<file path="src/rtl/prefetch_rom.sv">
// Burst-prefetching ROM: a request streams len+1 consecutive words through a
// LATENCY-deep read pipeline into a small credit-controlled response FIFO.
module prefetch_rom #(
  parameter int    DATA_W    = 24,
  parameter int    ADDR_W    = 5,
  parameter int    DEPTH     = 32,
  parameter int    LATENCY   = 1,
  parameter int    LEN_W     = 3,
  parameter string INIT_FILE = "rom.txt"
) (
  input  logic              clk,
  input  logic              rst_n,
  input  logic              req_valid,
  output logic              req_ready,
  input  logic [ADDR_W-1:0] req_addr,
  input  logic [LEN_W-1:0]  req_len,
  output logic              rsp_valid,
  input  logic              rsp_ready,
  output logic [DATA_W-1:0] rsp_data,
  output logic              rsp_last,
  output logic              rsp_err
);

  localparam int              FIFO_D   = LATENCY + 1;
  localparam logic [2:0]      FIFO_D_L = 3'(FIFO_D);
  localparam logic [1:0]      LAST_PTR = 2'(FIFO_D - 1);
  localparam logic [ADDR_W:0] DEPTH_L  = (ADDR_W + 1)'(DEPTH);

  typedef enum logic {IDLE, BURST} state_t;

  state_t            state;
  logic [ADDR_W-1:0] addr_r;
  logic [LEN_W-1:0]  cnt_r;

  logic              accept, active, credit, issue, issue_last, issue_err;
  logic [ADDR_W-1:0] cur_addr;
  logic [LEN_W-1:0]  cur_cnt;
  logic [DATA_W-1:0] img_word, issue_data;

  logic              rd_valid, rd_last, rd_err;
  logic [DATA_W-1:0] rd_data;
  logic [2:0]        pipe_count, fifo_count;

  logic [DATA_W+1:0] fifo_mem [0:3];
  logic [1:0]        wr_ptr, rd_ptr;
  logic              push, pop;

  // The accepting cycle already issues its first read, so the address and
  // count come straight from the request port in that cycle.
  assign accept     = req_valid && req_ready;
  assign active     = accept || (state == BURST);
  assign cur_addr   = accept ? req_addr : addr_r;
  assign cur_cnt    = accept ? req_len : cnt_r;
  assign credit     = (fifo_count + pipe_count) < FIFO_D_L;
  assign issue      = active && credit;
  assign issue_last = (cur_cnt == '0);
  assign issue_err  = ({1'b0, cur_addr} >= DEPTH_L);
  assign issue_data = issue_err ? '0 : img_word;

  // ROM image: every byte lane holds the word address.
  always_comb begin
    img_word = '0;
    for (int k = 0; k < DATA_W / 8; k++) img_word[k*8 +: 8] = 8'(cur_addr);
  end

  always_ff @(posedge clk or negedge rst_n) begin
    if (!rst_n) begin
      state     <= IDLE;
      req_ready <= 1'b0;
      addr_r    <= '0;
      cnt_r     <= '0;
    end else if (active) begin
      if (issue && issue_last) begin
        state     <= IDLE;
        req_ready <= 1'b1;
      end else begin
        state     <= BURST;
        req_ready <= 1'b0;
        addr_r    <= issue ? cur_addr + 1'b1 : cur_addr;
        cnt_r     <= issue ? cur_cnt - 1'b1 : cur_cnt;
      end
    end else begin
      state     <= IDLE;
      req_ready <= 1'b1;
    end
  end

  // With LATENCY 1 the read lands in the FIFO at the issuing edge; LATENCY 2
  // adds one register stage whose occupancy counts against the FIFO credit.
  if (LATENCY == 1) begin : g_lat1
    assign rd_valid   = issue;
    assign rd_data    = issue_data;
    assign rd_last    = issue_last;
    assign rd_err     = issue_err;
    assign pipe_count = 3'd0;
  end else begin : g_lat2
    logic              p_valid, p_last, p_err;
    logic [DATA_W-1:0] p_data;
    always_ff @(posedge clk or negedge rst_n) begin
      if (!rst_n) begin
        p_valid <= 1'b0;
        p_last  <= 1'b0;
        p_err   <= 1'b0;
        p_data  <= '0;
      end else begin
        p_valid <= issue;
        if (issue) begin
          p_last <= issue_last;
          p_err  <= issue_err;
          p_data <= issue_data;
        end
      end
    end
    assign rd_valid   = p_valid;
    assign rd_data    = p_data;
    assign rd_last    = p_last;
    assign rd_err     = p_err;
    assign pipe_count = {2'b00, p_valid};
  end

  function automatic logic [1:0] bump(input logic [1:0] p);
    return (p == LAST_PTR) ? 2'd0 : p + 2'd1;
  endfunction

  assign push = rd_valid;
  assign pop  = rsp_valid && rsp_ready;

  always_ff @(posedge clk) begin
    if (push) fifo_mem[wr_ptr] <= {rd_err, rd_last, rd_data};
  end

  always_ff @(posedge clk or negedge rst_n) begin
    if (!rst_n) begin
      wr_ptr     <= 2'd0;
      rd_ptr     <= 2'd0;
      fifo_count <= 3'd0;
    end else begin
      if (push) wr_ptr <= bump(wr_ptr);
      if (pop)  rd_ptr <= bump(rd_ptr);
      case ({push, pop})
        2'b10:   fifo_count <= fifo_count + 3'd1;
        2'b01:   fifo_count <= fifo_count - 3'd1;
        default: fifo_count <= fifo_count;
      endcase
    end
  end

  // Outputs are forced to zero when empty so reset and idle both show zeros.
  assign rsp_valid = (fifo_count != 3'd0);
  assign {rsp_err, rsp_last, rsp_data} = rsp_valid ? fifo_mem[rd_ptr] : '0;

endmodule

</file>
<file path="config.mk">
export PLATFORM = ihp-sg13g2
export DESIGN_NAME = prefetch_rom
export DESIGN_NICKNAME = d
export VERILOG_FILES = /design/src/rtl/prefetch_rom.sv
export SDC_FILE = /design/constraint.sdc
export NUM_CORES = 1
export LEC_CHECK = 0
export ABC_AREA = 1
export BUFFER_PORTS_ARGS = -buffer_cell sg13g2_buf_2
export CAP_MARGIN = 20
export CORE_MARGIN = 25
export CORE_UTILIZATION = 40
export DETAILED_ROUTE_END_ITERATION = 7
export SYNTH_ARGS = -nofsm -noshare
export SYNTH_HDL_FRONTEND = slang
export SYNTH_SLANG_ARGS = --single-unit
</file>
<file path="constraint.sdc">
create_clock -name clk -period 1.3 [get_ports clk]
set_input_delay 0.065 -clock clk [delete_from_list [all_inputs] [get_ports clk]]
set_output_delay 0.065 -clock clk [all_outputs]
set_load 0.05 [all_outputs]
</file>
# Yosys cells after proc, flatten, opt, wreduce, memory -nomap -nowiden
# Memory sizes are Yosys's and may differ from the RTL's.
# Cells that the tools add are included.
[word_totals] register_bits=17 ramBits=64 inputBits=12 output_inout_bits=28 word_cells=43 n_memories=1
[classes] addsub=6 magnitude_cmp=1 n_eq_ne=4 mux=14 bitwise_logic=1 reduce_logical=9
[mem_list] memory="fifo_mem" words=4 word_bits=16 rd=1 rd_ports_with_merged_regs=0 wr=1 line="44" text="logic [DATA_W+1:0] fifo_mem [0:3];"
[ops] op="$mux W26" count=1
[ops] op="$mux W5" count=2
[ops] op="$eq A2 B1 Y1 const B" count=3
[ops] op="$mux W1" count=6
[ops] op="$mux W3" count=2
[ops] op="$pmux W3 S2" count=1
[ops] op="$sub A3 B1 Y3 const B" count=2
[ops] op="$add A5 B1 Y5 const B" count=1
[ops] op="$add A2 B1 Y2 const B" count=2
[ops] op="$logic_and A1 B1 Y1" count=4
[ops] op="$mux W2" count=2
[ops] op="$add A3 B1 Y3 const B" count=1
[ops] op="$logic_not A3 Y1" count=1
[ops] op="$lt A3 B2 Y1 const B" count=1
[ops] op="$reduce_bool A3 Y1" count=1
[ops] op="$eq A2 B2 Y1 const B" count=1
[ops] op="$reduce_and A2 Y1" count=1
[ops] op="$reduce_bool A2 Y1" count=1
[ops] op="$logic_or A1 B1 Y1" count=1
[ops] op="$not A1 Y1" count=1

# Depth between registers and ports, before layout
# Gate-level depths: netlist (run 1).
[logic_depth] word_depth=6 ltp_mapped=10 mapped_depth_nobuf=10

# Worst setup path before layout (run 1)
# Ideal clock, no wire load.
[synth_path] path_kind="flip-flop to output port" start="register rd_ptr[0]" end="output rsp_data[11]" arrival_ns=1.208 t_required_ns=1.235 slack_ns=0.027 stages_incl_launch_ff=7 path_buffers=2 cell_sequence="dfrbpq_1 > inv_1 > buf_1 > a21oi_1 > o21ai_1 > a21oi_1 > buf_1"
[synth_between] elab_chain_len=2
[synth_rtl] item="start: declaration" line="45" text="logic [1:0] wr_ptr, rd_ptr;"
[synth_rtl] item="start signal: assignment" line="139" text="if (pop) rd_ptr <= bump(rd_ptr);"
[synth_rtl] item="$mem_v2 Z4 W16"
[synth_rtl] item="$mux W26" line="150" text="assign {rsp_err, rsp_last, rsp_data} = rsp_valid ? fifo_mem[rd_ptr] : '0;"
[synth_rtl] item="end: declaration" line="19" text="output logic [DATA_W-1:0] rsp_data,"
# Every way passes these cells.

# Worst setup path after layout (run 1)
[layout_path] start="register req_ready" end="register cnt_r[2]"
[layout_between] elab_chain_len=6 word_cells_on_any_way=10 cone_classes="add/sub (1); mux (2); bitwise (1); reduce/logical (6)"
[layout_rtl] item="start: declaration" line="14" text="output logic req_ready,"
[layout_rtl] item="start signal: assignment" line="69" text="req_ready <= 1'b0;"
[layout_rtl] item="start signal: assignment" line="75" text="req_ready <= 1'b1;"
[layout_rtl] item="start signal: assignment" line="78" text="req_ready <= 1'b0;"
[layout_rtl] item="$logic_and A1 B1 Y1 *" line="50" text="assign accept = req_valid && req_ready;"
[layout_rtl] item="branches (longest 5 deep; another with $sub A3 B1 Y3)"
[layout_rtl] item="end signal: assignment" line="80" text="cnt_r <= issue ? cur_cnt - 1'b1 : cur_cnt;"
[layout_rtl] item="end: declaration" line="33" text="logic [LEN_W-1:0] cnt_r;"
# Mark *: on every way between the ends.
# A chain may end at the register's enable or synchronous reset.

==> results of run 1 <==
-- critical path, delay by kind of cell (launching register included) --
family                 cells  cell delay, ns
DFF                        1            0.19
AOI/OAI and AO/OA          2            0.11
buffers and inverters      2            0.24
and+or+nand+nor            6            0.51
-- area by class of cell --
cell class / instances / area (um2)
Timing Repair Buffer: 58 / 553
Sequential cell: 41 / 2010
Clock buffer: 9 / 131
Fill cell: 602 / 5060
Tie cell: 34 / 247
Multi-Input combinational cell: 174 / 1620
Inverter: 35 / 201
Clock inverter: 7 / 38.1
-- metal layers --
metal   wire length (um)  vias to the layer above
Metal1                 -                     1022
Metal3              3410                       32
Metal5                21                        -
Metal4               176                        2
Metal2              3920                      806
-- kinds of logic after synthesis --
family / Yosys count
AOI/OAI and AO/OA: 69
and+or+nand+nor: 99
other: 2
xor gates and xnor gates: 6
buffers and inverters: 63
DFF: 41
-- stage by stage --
| stage | utilization, % | area (um2) |
|---|---|---|
| 6_report | 48.7 | 4800 |
| 3_5_place_dp | 45.6 | 4500 |
| 3_3_place_gp | 45.6 | 4500 |
| 4_1_cts | 47.5 | 4680 |
| 5_1_grt | 48.7 | 4800 |
| 2_1_floorplan | - | 4320 |
-- sequential cells by signal (all words and copies together) (netlist names) --
| signal | count |
|---|---|
| addr_r | 5 |
| cnt_r | 3 |
| fifo_count | 3 |
| fifo_mem | 24 |
| rd_ptr | 2 |
| req_ready | 1 |
| state | 1 |
| wr_ptr | 2 |
-- where the power goes --
group	switching, mW	internal (mW)	total [mW]
logic	1.99	0.989	2.98
registers	0.204	2.52	2.73
clock network	0.298	0.271	0.569
-- worst paths after layout --
path,startpoint,to,slack [ns]
min in group clk,rsp_ready,fifo_count[1],0.09
worst min-delay path,rst_n,state,0.05
worst max register to register,req_ready,cnt_r[2],0.11
worst min register to register,fifo_count[2],fifo_count[2],0.28
worst max-delay path,req_ready,cnt_r[2],0.11
max in group asynchronous,rst_n,addr_r[2],0.94
-- timing repair --
| item | 4_1_cts | 5_1_grt |
|---|---|---|
| setup buffers | 0 | 8 |
| endpoints found under the setup margin | 9 | 28 |
| pin swaps | 0 | 3 |
| resized for setup | 4 | 14 |
-- layout by cell type, fill, tap and decap left out, types with 2 or more instances in the layout --
| cell | instances |
|---|---|
| sg13g2_a21oi_1 | 29 |
| sg13g2_a21oi_2 | 7 |
| sg13g2_buf_1 | 22 |
| sg13g2_buf_2 | 27 |
| sg13g2_buf_4 | 16 |
| sg13g2_buf_8 | 2 |
| sg13g2_dfrbpq_1 | 40 |
| sg13g2_inv_1 | 38 |
| sg13g2_inv_2 | 3 |
| sg13g2_nand2_1 | 36 |
| sg13g2_nand2_2 | 11 |
| sg13g2_nand2b_1 | 6 |
| sg13g2_nand3_1 | 11 |
| sg13g2_nor2_1 | 16 |
| sg13g2_nor2_2 | 10 |
| sg13g2_nor2b_1 | 2 |
| sg13g2_nor3_2 | 2 |
| sg13g2_o21ai_1 | 33 |
| sg13g2_tiehi | 24 |
| sg13g2_tielo | 10 |
| sg13g2_xnor2_1 | 6 |
==> metrics.log, run 1 <==
[metrics] antenna violations before repair: 0
[metrics] count of inserted antenna diode cells: 0
[metrics] count of hold buffers inserted by post-cts repair: 0
[metrics] number of global-route vias before repair: 1926
[metrics] commonest register cell after synthesis: sg13g2_dfrbpq_1
[metrics] path type of the worst setup path: reg -> reg
[metrics] clk sink count: 41
[metrics] Power Dens Cells: 1310 nW/um2
[metrics] total negative slack for setup checks: 0 ns
[metrics] leakage: 336 nW
[metrics] final period demand of the worst path: 1.19 ns
[metrics] Initial Util: 41.4%
[metrics] final count of negative-setup-slack endpoints: 0
[metrics] global-route track usage on Metal4: 0.0617%
[metrics] Final Cycle Share: 91.2%
[metrics] Clk Latency, worst-skew pair: 0.22 ns
[metrics] element type at the critical path end: flip-flop
[metrics] number of nets in the final layout: 365
[metrics] highest-delay cell along the critical path: sg13g2_dfrbpq_1
[metrics] vias per cell: 5.20
[metrics] final wirelength: 7.53 mm
[metrics] Synth area leader: sg13g2_dfrbpq_1
[metrics] tap cells: 0
[metrics] result of the run: complete, no violations
[metrics] Cell Chain, Critical Path: nand2_2 -> buf_2 -> nor2_1 -> a21oi_1 -> nor2_2 -> nand3_1 -> nand2_2 -> buf_1 -> nand2_2 -> o21ai_1
[metrics] compound-gate portion of the synthesized area: 16.0%
[metrics] most repeated cell in the gate-level netlist after synthesis: sg13g2_dfrbpq_1
[metrics] class of the tightest hold or removal check: in -> async
[metrics] crit path setup slack, layout: 0.114 ns
[metrics] first-pass GRT wire length: 11.6 mm
[metrics] maximum buffer depth of the clock tree: 2
[metrics] number of instances in the placed design: 334
[metrics] total power after layout: 6.27 mW
[metrics] FP Rows: 26
[metrics] worst path required time: 1.39 ns
[metrics] hold_ws: 0.0511 ns
[metrics] post-synthesis share of cell area spent on xor and xnor gates: 2.13%
[metrics] hpwl dp: 5.87 mm
[metrics] fraction of the yosys area taken by sequential cells: 49.2%
[metrics] top-level port count: 40
[metrics] aggregate global-route resource usage: 4.63%
[metrics] top cells by area, synth: sg13g2_dfrbpq_1 49%, sg13g2_o21ai_1 7.3%, sg13g2_a21oi_1 6.9%
[metrics] count of yosys warnings during synthesis: 1
[metrics] transition time at the pin with the least slew margin: 0.236 ns
[metrics] post-synthesis simple-gate area fraction: 21.1%
[metrics] Cell variety after synth: 27
[metrics] Die Width: 151 um
[metrics] final-report hold violation count: 0
[metrics] DRT antenna net count: 0
[metrics] grt peak-use layer: Metal2
[metrics] post-synthesis instance area: 4090 um2
[metrics] gr ovfl total: 0
[metrics] vias: 1862
[metrics] relative slew slack: 90.6%
[metrics] max capacitance violation total: 0
[metrics] maximum ir drop on the vdd rail: 8.36 mV
[metrics] post-route DRC violation count: 0
[metrics] Metal2 capacity usage during global routing: 10.8%
[metrics] TritonCTS clock tree: done
[metrics] proportion of layout cells with a drive suffix above 1: 22.6%
[metrics] total of flip-flops plus latches after synthesis: 41
[metrics] Die Area: 22800 um2
[metrics] largest family of logic cells by synthesized area: simple AND/OR/NAND/NOR gates
[metrics] clock skew after layout: 0.00518 ns
[metrics] peak fanout along the critical path: 7
[metrics] Vert. Die Dim: 151 um
[metrics] P&R area growth vs syn: 17.4%
[metrics] floorplan core area: 9860 um2
[metrics] arrival time of data at the critical path endpoint: 1.28 ns
[metrics] detailed-routing iteration count for the pre-antenna-repair pass: 4
[metrics] average detailed-routed wire length per instance: 21.0 um
[metrics] Setup crit start kind: flip-flop
[metrics] non-filler instance count after layout: 358
[metrics] setup slack at placement: 0.0788 ns
[metrics] multiplexer area fraction after synthesis: 0%
[metrics] root buffer selected by CTS: sg13g2_buf_4
[metrics] maximum number of pins on one net before global-route repair: 9
[metrics] share of Yosys cell area claimed by the top area cell type: 49.2%
[metrics] CTS Buf Count: 9
[metrics] FF-to-FF path depth: 10
[metrics] Slowest Stage Delay on Critical Path: 0.19 ns
[metrics] Detailed Route Iter0 Violations: 92
[metrics] top post-synthesis cells by count: 41 x sg13g2_dfrbpq_1, 36 x sg13g2_nand2_1, 33 x sg13g2_inv_1, 33 x sg13g2_o21ai_1, 31 x sg13g2_a21oi_1
[metrics] H-tree levels: 3
[metrics] pins over their fanout limit: 0
[metrics] Mapped Cells: 280
[metrics] Metal3 usage: 7.98%
[metrics] clock-pin slew reported for the worst setup and hold paths after clock tree synthesis: 0.05 ns
[metrics] f_max: 843 MHz
[metrics] Post-Synthesis Mean Instance Area: 14.6 um2
[metrics] count of buffers inserted at the top-level ports: 29
[metrics] number of max-slew violations in the final report: 0
[metrics] most prevalent standard cell on the critical path: sg13g2_nand2_2
[metrics] final RePlAce weighted congestion: 0.482
(Power assumes the default switching activity.)
==> run 2: changes to the inputs <==
Clock period 1.3 ns to 1.5 ns, I/O delays scaled along.
==> metrics.log, run 2 (synthesis results as in run 1) <==
[metrics] number of max-slew violations in the final report: 0 (unchanged)
[metrics] final design instance area without fill: 4630 um2 (-3.5%)
[metrics] gr ovfl total: 0 (unchanged)
[metrics] Setup crit start kind: flip-flop
[metrics] largest registers ranked by flip-flop count: fifo_mem (24), addr_r (5)
[metrics] critical path launch point: rd_ptr[0]
[metrics] Detailed Route Iter0 Violations: 98 (+6.5%)
[metrics] clock-pin slew reported for the worst setup and hold paths after clock tree synthesis: 0.04 ns (about the same)
[metrics] worst path required time: 1.42 ns (+0.03 ns)
[metrics] Slowest Stage Delay on Critical Path: 0.27 ns (+0.08 ns)
[metrics] vias per cell: 5.35 (+2.8%)
[metrics] clock skew after layout: 0.00354 ns (-0.00164 ns)
[metrics] r2r endpoint: addr_r[2]
[metrics] buffers inserted during post-CTS setup optimization: 0 (unchanged)
[metrics] total stage count of the critical path: 6 (-4)
[metrics] maximum number of pins on one net before global-route repair: 9 (unchanged)
[metrics] FF-to-FF path depth: 8 (-2)
[metrics] aggregate global-route resource usage: 4.67% (+0.045 points)
[metrics] final wirelength: 7.48 mm (-0.65%)
[metrics] most prevalent standard cell on the critical path: sg13g2_a21oi_1
[metrics] setup repair after global routing missed its margin: false
[metrics] FP Rows: 26 (unchanged)
[metrics] tap cells: 0 (unchanged)
[metrics] proportion of layout cells with a drive suffix above 1: 21.6% (-1.1 points)
[metrics] result of the run: complete, no violations
[metrics] top-level port count: 40 (unchanged)
[metrics] number of global-route vias before repair: 1884 (-2.2%)
[metrics] f_max: 753 MHz
[metrics] count of buffers inserted at the top-level ports: 29 (unchanged)
[metrics] hold_ws: 0.0212 ns (-0.0300 ns)
[metrics] detailed-routing iteration count for the pre-antenna-repair pass: 4 (unchanged)
[metrics] slack of the worst reg-to-reg path: 0.21 ns (+0.10 ns)
[metrics] commonest non-fill, non-tap cells in the layout: 41 x sg13g2_dfrbpq_1, 39 x sg13g2_inv_1, 36 x sg13g2_nand2_1
[metrics] final-report hold violation count: 0 (unchanged)
[metrics] Power Dens Cells: 1130 nW/um2 (-14%)
[metrics] most common cell after layout, fill and taps aside: sg13g2_dfrbpq_1
[metrics] Switch Pwr: 2.09 mW (-16%)
[metrics] transition time at the pin with the least slew margin: 0.262 ns (+0.0266 ns)
[metrics] CTS Buf Count: 9 (unchanged)
[metrics] max capacitance violation total: 0 (unchanged)
[metrics] max reg flops: 24 (unchanged)
[metrics] Initial Util: 41.4% (unchanged)
[metrics] Final Cycle Share: 88.6%
[metrics] final period demand of the worst path: 1.33 ns
[metrics] standard cell area after detailed placement: 4440 um2 (-1.3%)
[metrics] final RePlAce weighted congestion: 0.488 (+1.3%)
[metrics] antenna violations before repair: 0 (unchanged)
[metrics] number of fillers in the final layout: 615 (+2.2%)
[metrics] P&R area growth vs syn: 13.3%
[metrics] first-pass GRT wire length: 11.6 mm (+0.43%)
[metrics] endpoint of the worst setup timing path: rsp_data[8]
[metrics] part of the power in combinational logic: 45.4% (-2.1 points)
[metrics] highest-delay cell along the critical path: sg13g2_dfrbpq_1
[metrics] class of the tightest hold or removal check: in -> async
[metrics] pins over their fanout limit: 0 (unchanged)
[metrics] post-route DRC violation count: 0 (unchanged)
[metrics] Clk Latency, worst-skew pair: 0.23 ns (about the same)
[metrics] Die Width: 151 um (unchanged)
[metrics] arrival time of data at the critical path endpoint: 1.25 ns (-0.03 ns)
[metrics] Die Area: 22800 um2 (unchanged)
[metrics] maximum buffer depth of the clock tree: 2 (unchanged)
[metrics] reg2reg start: req_ready
[metrics] count of inserted antenna diode cells: 0 (unchanged)
[metrics] final count of negative-setup-slack endpoints: 0 (unchanged)
[metrics] average detailed-routed wire length per instance: 21.8 um (+3.7%)
[metrics] Cell Chain, Critical Path: inv_2 -> buf_2 -> a21oi_1 -> o21ai_1 -> a21oi_1 -> buf_4
[metrics] maximum ir drop on the vdd rail: 9.67 mV (+16%)
[metrics] element type at the critical path end: output pin
[metrics] internal power of the cells: 3.14 mW (-17%)
[metrics] root buffer selected by CTS: sg13g2_buf_4
[metrics] sum of buffers and inverters on the critical path: 3 (+1)
[metrics] leakage: 342 nW (+1.7%)
[metrics] path type of the worst setup path: reg -> out
[metrics] peak fanout along the critical path: 8 (+1)
[metrics] H-tree levels: 3 (unchanged)
[metrics] largest register by flop count: fifo_mem
[metrics] vias: 1834 (-1.5%)
[metrics] floorplan core area: 9860 um2 (unchanged)
[metrics] TritonCTS clock tree: done
[metrics] net switching share of the total power: 39.9% (+0.23 points)
[metrics] sequential group share of total power: 45.3% (+1.8 points)
[metrics] hpwl dp: 5.86 mm (-0.14%)
[metrics] clock share of power: 9.3% (+0.2 points)
[metrics] Vert. Die Dim: 151 um (unchanged)
[metrics] clk sink count: 41 (unchanged)
[metrics] number of nets in the final layout: 350 (-4.1%)
[metrics] cell type group with the largest total delay on the critical path: buffers and inverters
[metrics] total negative slack for setup checks: 0 ns (unchanged)
[metrics] DRT antenna net count: 0 (unchanged)
[metrics] relative slew slack: 89.5% (-1.1 points)
run 2: changes by cell type in the layout (fill, tap and decap cells not counted), moves of 2 or more:
cell / before / now
sg13g2_buf_1: 22 / 9
sg13g2_buf_4: 16 / 12
sg13g2_buf_2: 27 / 30
sg13g2_a21oi_1: 29 / 31
sg13g2_a21oi_2: 7 / 5
run 2: worst min-delay path by stage:
stage	from	to	slack [ns]	depth (start not counted)
after floorplan	rst_n	addr_r[0]	0.17	0
after global placement	rst_n	fifo_count[2]	0.26	1
after detailed placement	rst_n	fifo_count[2]	0.26	1
after CTS	rst_n	fifo_count[2]	0.02	1
after global routing	rst_n	fifo_count[2]	0.003	1
final	rst_n	fifo_count[2]	0.02	1
run 2: power groups by stage:
stage / combinational (mW) / sequential, mW / clock (mW)
2_1_floorplan: 1.87 / 2.35 / 0
3_3_place_gp: 2.33 / 2.38 / 0
3_5_place_dp: 2.36 / 2.39 / 0
4_1_cts: 2.37 / 2.37 / 0.507
5_1_grt: 2.61 / 2.41 / 0.553
6_report: 2.38 / 2.37 / 0.489
run 2: per-stage QoR:
| step | setup WS, ns | total power [mW] | utilization, % | cells |
|---|---|---|---|---|
| final | 0.172 | 5.24 | 47.0 | 343 |
| after global routing | 0.00140 | 5.57 | 47.0 | 343 |
| after CTS | 0.0555 | 5.25 | 46.7 | 343 |
| after detailed placement | 0.179 | 4.75 | 45.0 | 327 |
| after global placement | 0.239 | 4.71 | 45.0 | 327 |
| after floorplan | 0.217 | 4.22 | - | 312 |
run 2: layer usage:
metal | global-route usage, % | wire length, um
Metal5 | 0 | 20
Metal4 | 0.0823 | 311
Metal3 | 8.15 | 3450
Metal2 | 10.7 | 3700
run 2: repair_timing:
item,in CTS,in global routing
resized for setup,0,6
setup endpoints to repair,0,14
hold buffers,0,0
run 2: area by class of cell:
class / instances / area (um2) / share of cell area, %
Multi-Input combinational cell: 174 / 1600 / 34.6
Sequential cell: 41 / 2010 / 43.4
Timing Repair Buffer: 43 / 405 / 8.74
Clock inverter: 7 / 38.1 / 0.823
Inverter: 35 / 200 / 4.31
Tie cell: 34 / 247 / 5.33
Clock buffer: 9 / 131 / 2.82
==> run 3: changes to the inputs <==
Settings changed: SETUP_SLACK_MARGIN set to 0.4.
==> metrics.log, run 3 (synthesis results as in run 1) <==
[metrics] leakage: 312 nW (-8.8%)
[metrics] worst path required time: 1.59 ns (+0.17 ns)
[metrics] setup repair after global routing missed its margin: true
[metrics] pins over their fanout limit: 0 (unchanged)
[metrics] number of nets in the final layout: 386 (+10%)
[metrics] Die Area: 22800 um2 (unchanged)
[metrics] relative slew slack: 91.1% (+1.5 points)
[metrics] count of buffers inserted at the top-level ports: 29 (unchanged)
[metrics] FF-to-FF path depth: 10 (+2)
[metrics] clock skew after layout: 0.00401 ns (+0.000471 ns)
[metrics] Detailed Route Iter0 Violations: 72 (-27%)
[metrics] Final Cycle Share: 73.7% (-15 points)
[metrics] result of the run: complete, no violations
[metrics] count of inserted antenna diode cells: 0 (unchanged)
[metrics] total power after layout: 6.27 mW (+20%)
[metrics] clk sink count: 41 (unchanged)
[metrics] internal power of the cells: 3.89 mW (+24%)
[metrics] largest registers ranked by flip-flop count: fifo_mem (24), addr_r (5)
[metrics] final count of negative-setup-slack endpoints: 0 (unchanged)
[metrics] aggregate global-route resource usage: 4.99% (+0.32 points)
[metrics] number of max-slew violations in the final report: 0 (unchanged)
[metrics] class of the tightest hold or removal check: in -> async
[metrics] maximum ir drop on the vdd rail: 10.9 mV (+13%)
[metrics] vias: 1996 (+8.8%)
[metrics] reg2reg start: req_ready
[metrics] proportion of layout cells with a drive suffix above 1: 35.4% (+14 points)
[metrics] root buffer selected by CTS: sg13g2_buf_4
[metrics] part of the power in combinational logic: 54.2% (+8.8 points)
[metrics] CTS Buf Count: 9 (unchanged)
[metrics] transition time at the pin with the least slew margin: 0.224 ns (-0.0383 ns)
[metrics] number of global-route vias before repair: 1945 (+3.2%)
[metrics] hpwl dp: 6.12 mm (+4.4%)
[metrics] endpoint of the worst setup timing path: cnt_r[0]
[metrics] maximum number of pins on one net before global-route repair: 9 (unchanged)
[metrics] first-pass GRT wire length: 12.4 mm (+6.9%)
[metrics] DRT antenna net count: 0 (unchanged)
[metrics] slack of the worst reg-to-reg path: 0.39 ns (+0.18 ns)
[metrics] antenna violations before repair: 0 (unchanged)
[metrics] sequential group share of total power: 37.8% (-7.5 points)
[metrics] Setup crit start kind: flip-flop
[metrics] Die Width: 151 um (unchanged)
[metrics] gr ovfl total: 0 (unchanged)
[metrics] Vert. Die Dim: 151 um (unchanged)
[metrics] Switch Pwr: 2.38 mW (+14%)
[metrics] final period demand of the worst path: 1.11 ns (-0.223 ns)
[metrics] commonest non-fill, non-tap cells in the layout: 38 x sg13g2_dfrbpq_1, 34 x sg13g2_inv_1, 33 x sg13g2_o21ai_1
[metrics] detailed-routing iteration count for the pre-antenna-repair pass: 4 (unchanged)
[metrics] final wirelength: 8.34 mm (+11%)
[metrics] clock share of power: 8.0% (-1.3 points)
[metrics] r2r endpoint: cnt_r[0]
[metrics] total negative slack for setup checks: 0 ns (unchanged)
[metrics] Power Dens Cells: 1160 nW/um2 (+2.8%)
[metrics] TritonCTS clock tree: done
[metrics] clock-pin slew reported for the worst setup and hold paths after clock tree synthesis: 0.05 ns (about the same)
[metrics] final RePlAce weighted congestion: 0.493 (+1.1%)
[metrics] element type at the critical path end: flip-flop
[metrics] floorplan core area: 9860 um2 (unchanged)
[metrics] net switching share of the total power: 38.0% (-1.9 points)
[metrics] top-level port count: 40 (unchanged)
[metrics] post-route DRC violation count: 0 (unchanged)
[metrics] largest register by flop count: fifo_mem
[metrics] peak fanout along the critical path: 5 (-3)
[metrics] most common cell after layout, fill and taps aside: sg13g2_dfrbpq_1
[metrics] path type of the worst setup path: reg -> reg
[metrics] final-report hold violation count: 0 (unchanged)
[metrics] P&R area growth vs syn: 32.0%
[metrics] maximum buffer depth of the clock tree: 2 (unchanged)
[metrics] tap cells: 0 (unchanged)
[metrics] average detailed-routed wire length per instance: 22.0 um (+0.91%)
[metrics] critical path launch point: req_ready
[metrics] arrival time of data at the critical path endpoint: 1.20 ns (-0.05 ns)
[metrics] max reg flops: 24 (unchanged)
[metrics] f_max: 904 MHz (+20%)
[metrics] Clk Latency, worst-skew pair: 0.22 ns (about the same)
[metrics] H-tree levels: 3 (unchanged)
[metrics] FP Rows: 26 (unchanged)
[metrics] vias per cell: 5.27 (-1.5%)
[metrics] max capacitance violation total: 0 (unchanged)
[metrics] Initial Util: 41.4% (unchanged)
==> run 3: cell count changes in the layout (fill, tap and decap cells not counted), sizes merged <==
| cell | previous run | this run |
|---|---|---|
| buf | 52 | 88 |
==> run 3: final cells by class <==
| class | count | area, um2 |
|---|---|---|
| Multi-Input combinational cell | 174 | 1770 |
| Timing Repair Buffer | 79 | 980 |
| Clock inverter | 7 | 38.1 |
| Fill cell | 571 | 4470 |
| Sequential cell | 41 | 2010 |
| Inverter | 35 | 216 |
| Tie cell | 34 | 247 |
| Clock buffer | 9 | 131 |
==> run 3: metal layers <==
metal	wire length, um	global-route usage, %	part of all wire (%)
Metal5	42	0	0.50
Metal4	188	0	2.3
Metal3	3700	7.90	44
Metal2	4410	12.6	53
==> run 3: what timing repair did <==
item                                    CTS  global route
resized for setup                        39            38
pin swaps                                10            15
endpoints found under the setup margin   45            34
setup buffers                            12            24
hold buffers                              0             0
==> run 3: how the worst min path moves through the flow <==
stage                     slack [ns]  depth (start not counted)     startpoint            end
after floorplan                 0.17                          0          rst_n      addr_r[0]
after global placement          0.27                          2  fifo_count[2]  fifo_count[2]
after detailed placement        0.28                          2  fifo_count[2]  fifo_count[2]
after CTS                       0.07                          1          rst_n      wr_ptr[0]
after global routing            0.06                          1          rst_n      wr_ptr[0]
final                           0.08                          1          rst_n      wr_ptr[0]
==> run 3: critical path, stage by stage, from the launching register on <==
cell and delay, ns:
sg13g2_dfrbpq_2 0.20, sg13g2_nand2_2 0.08, sg13g2_buf_8 0.10, sg13g2_nand2_2 0.03
sg13g2_o21ai_1 0.07, sg13g2_nor2_2 0.08, sg13g2_nand3_1 0.12, sg13g2_nand2_2 0.11
sg13g2_buf_8 0.10, sg13g2_nand2_1 0.05, sg13g2_o21ai_1 0.04
==> run 3: power by group through the flow <==
stage / sequential (mW) / combinational, mW / clock (mW)
final: 2.37 / 3.40 / 0.503
after floorplan: 2.36 / 1.99 / 0
after detailed placement: 2.40 / 2.46 / 0
after CTS: 2.37 / 2.90 / 0.520
after global placement: 2.39 / 2.43 / 0
after global routing: 2.41 / 3.66 / 0.563
==> run 3: per-stage QoR <==
step	hold slack (ns)	utilization, %	setup slack, ns	instance area [um2]	cells
floorplan	0.172	-	0.249	4450	312
global placement	0.266	45.8	0.247	4520	327
detailed placement	0.280	45.8	0.235	4520	327
CTS	0.0685	50.7	0.375	5000	355
global route	0.0575	54.7	0.315	5390	379
finish	0.0756	54.7	0.394	5390	379
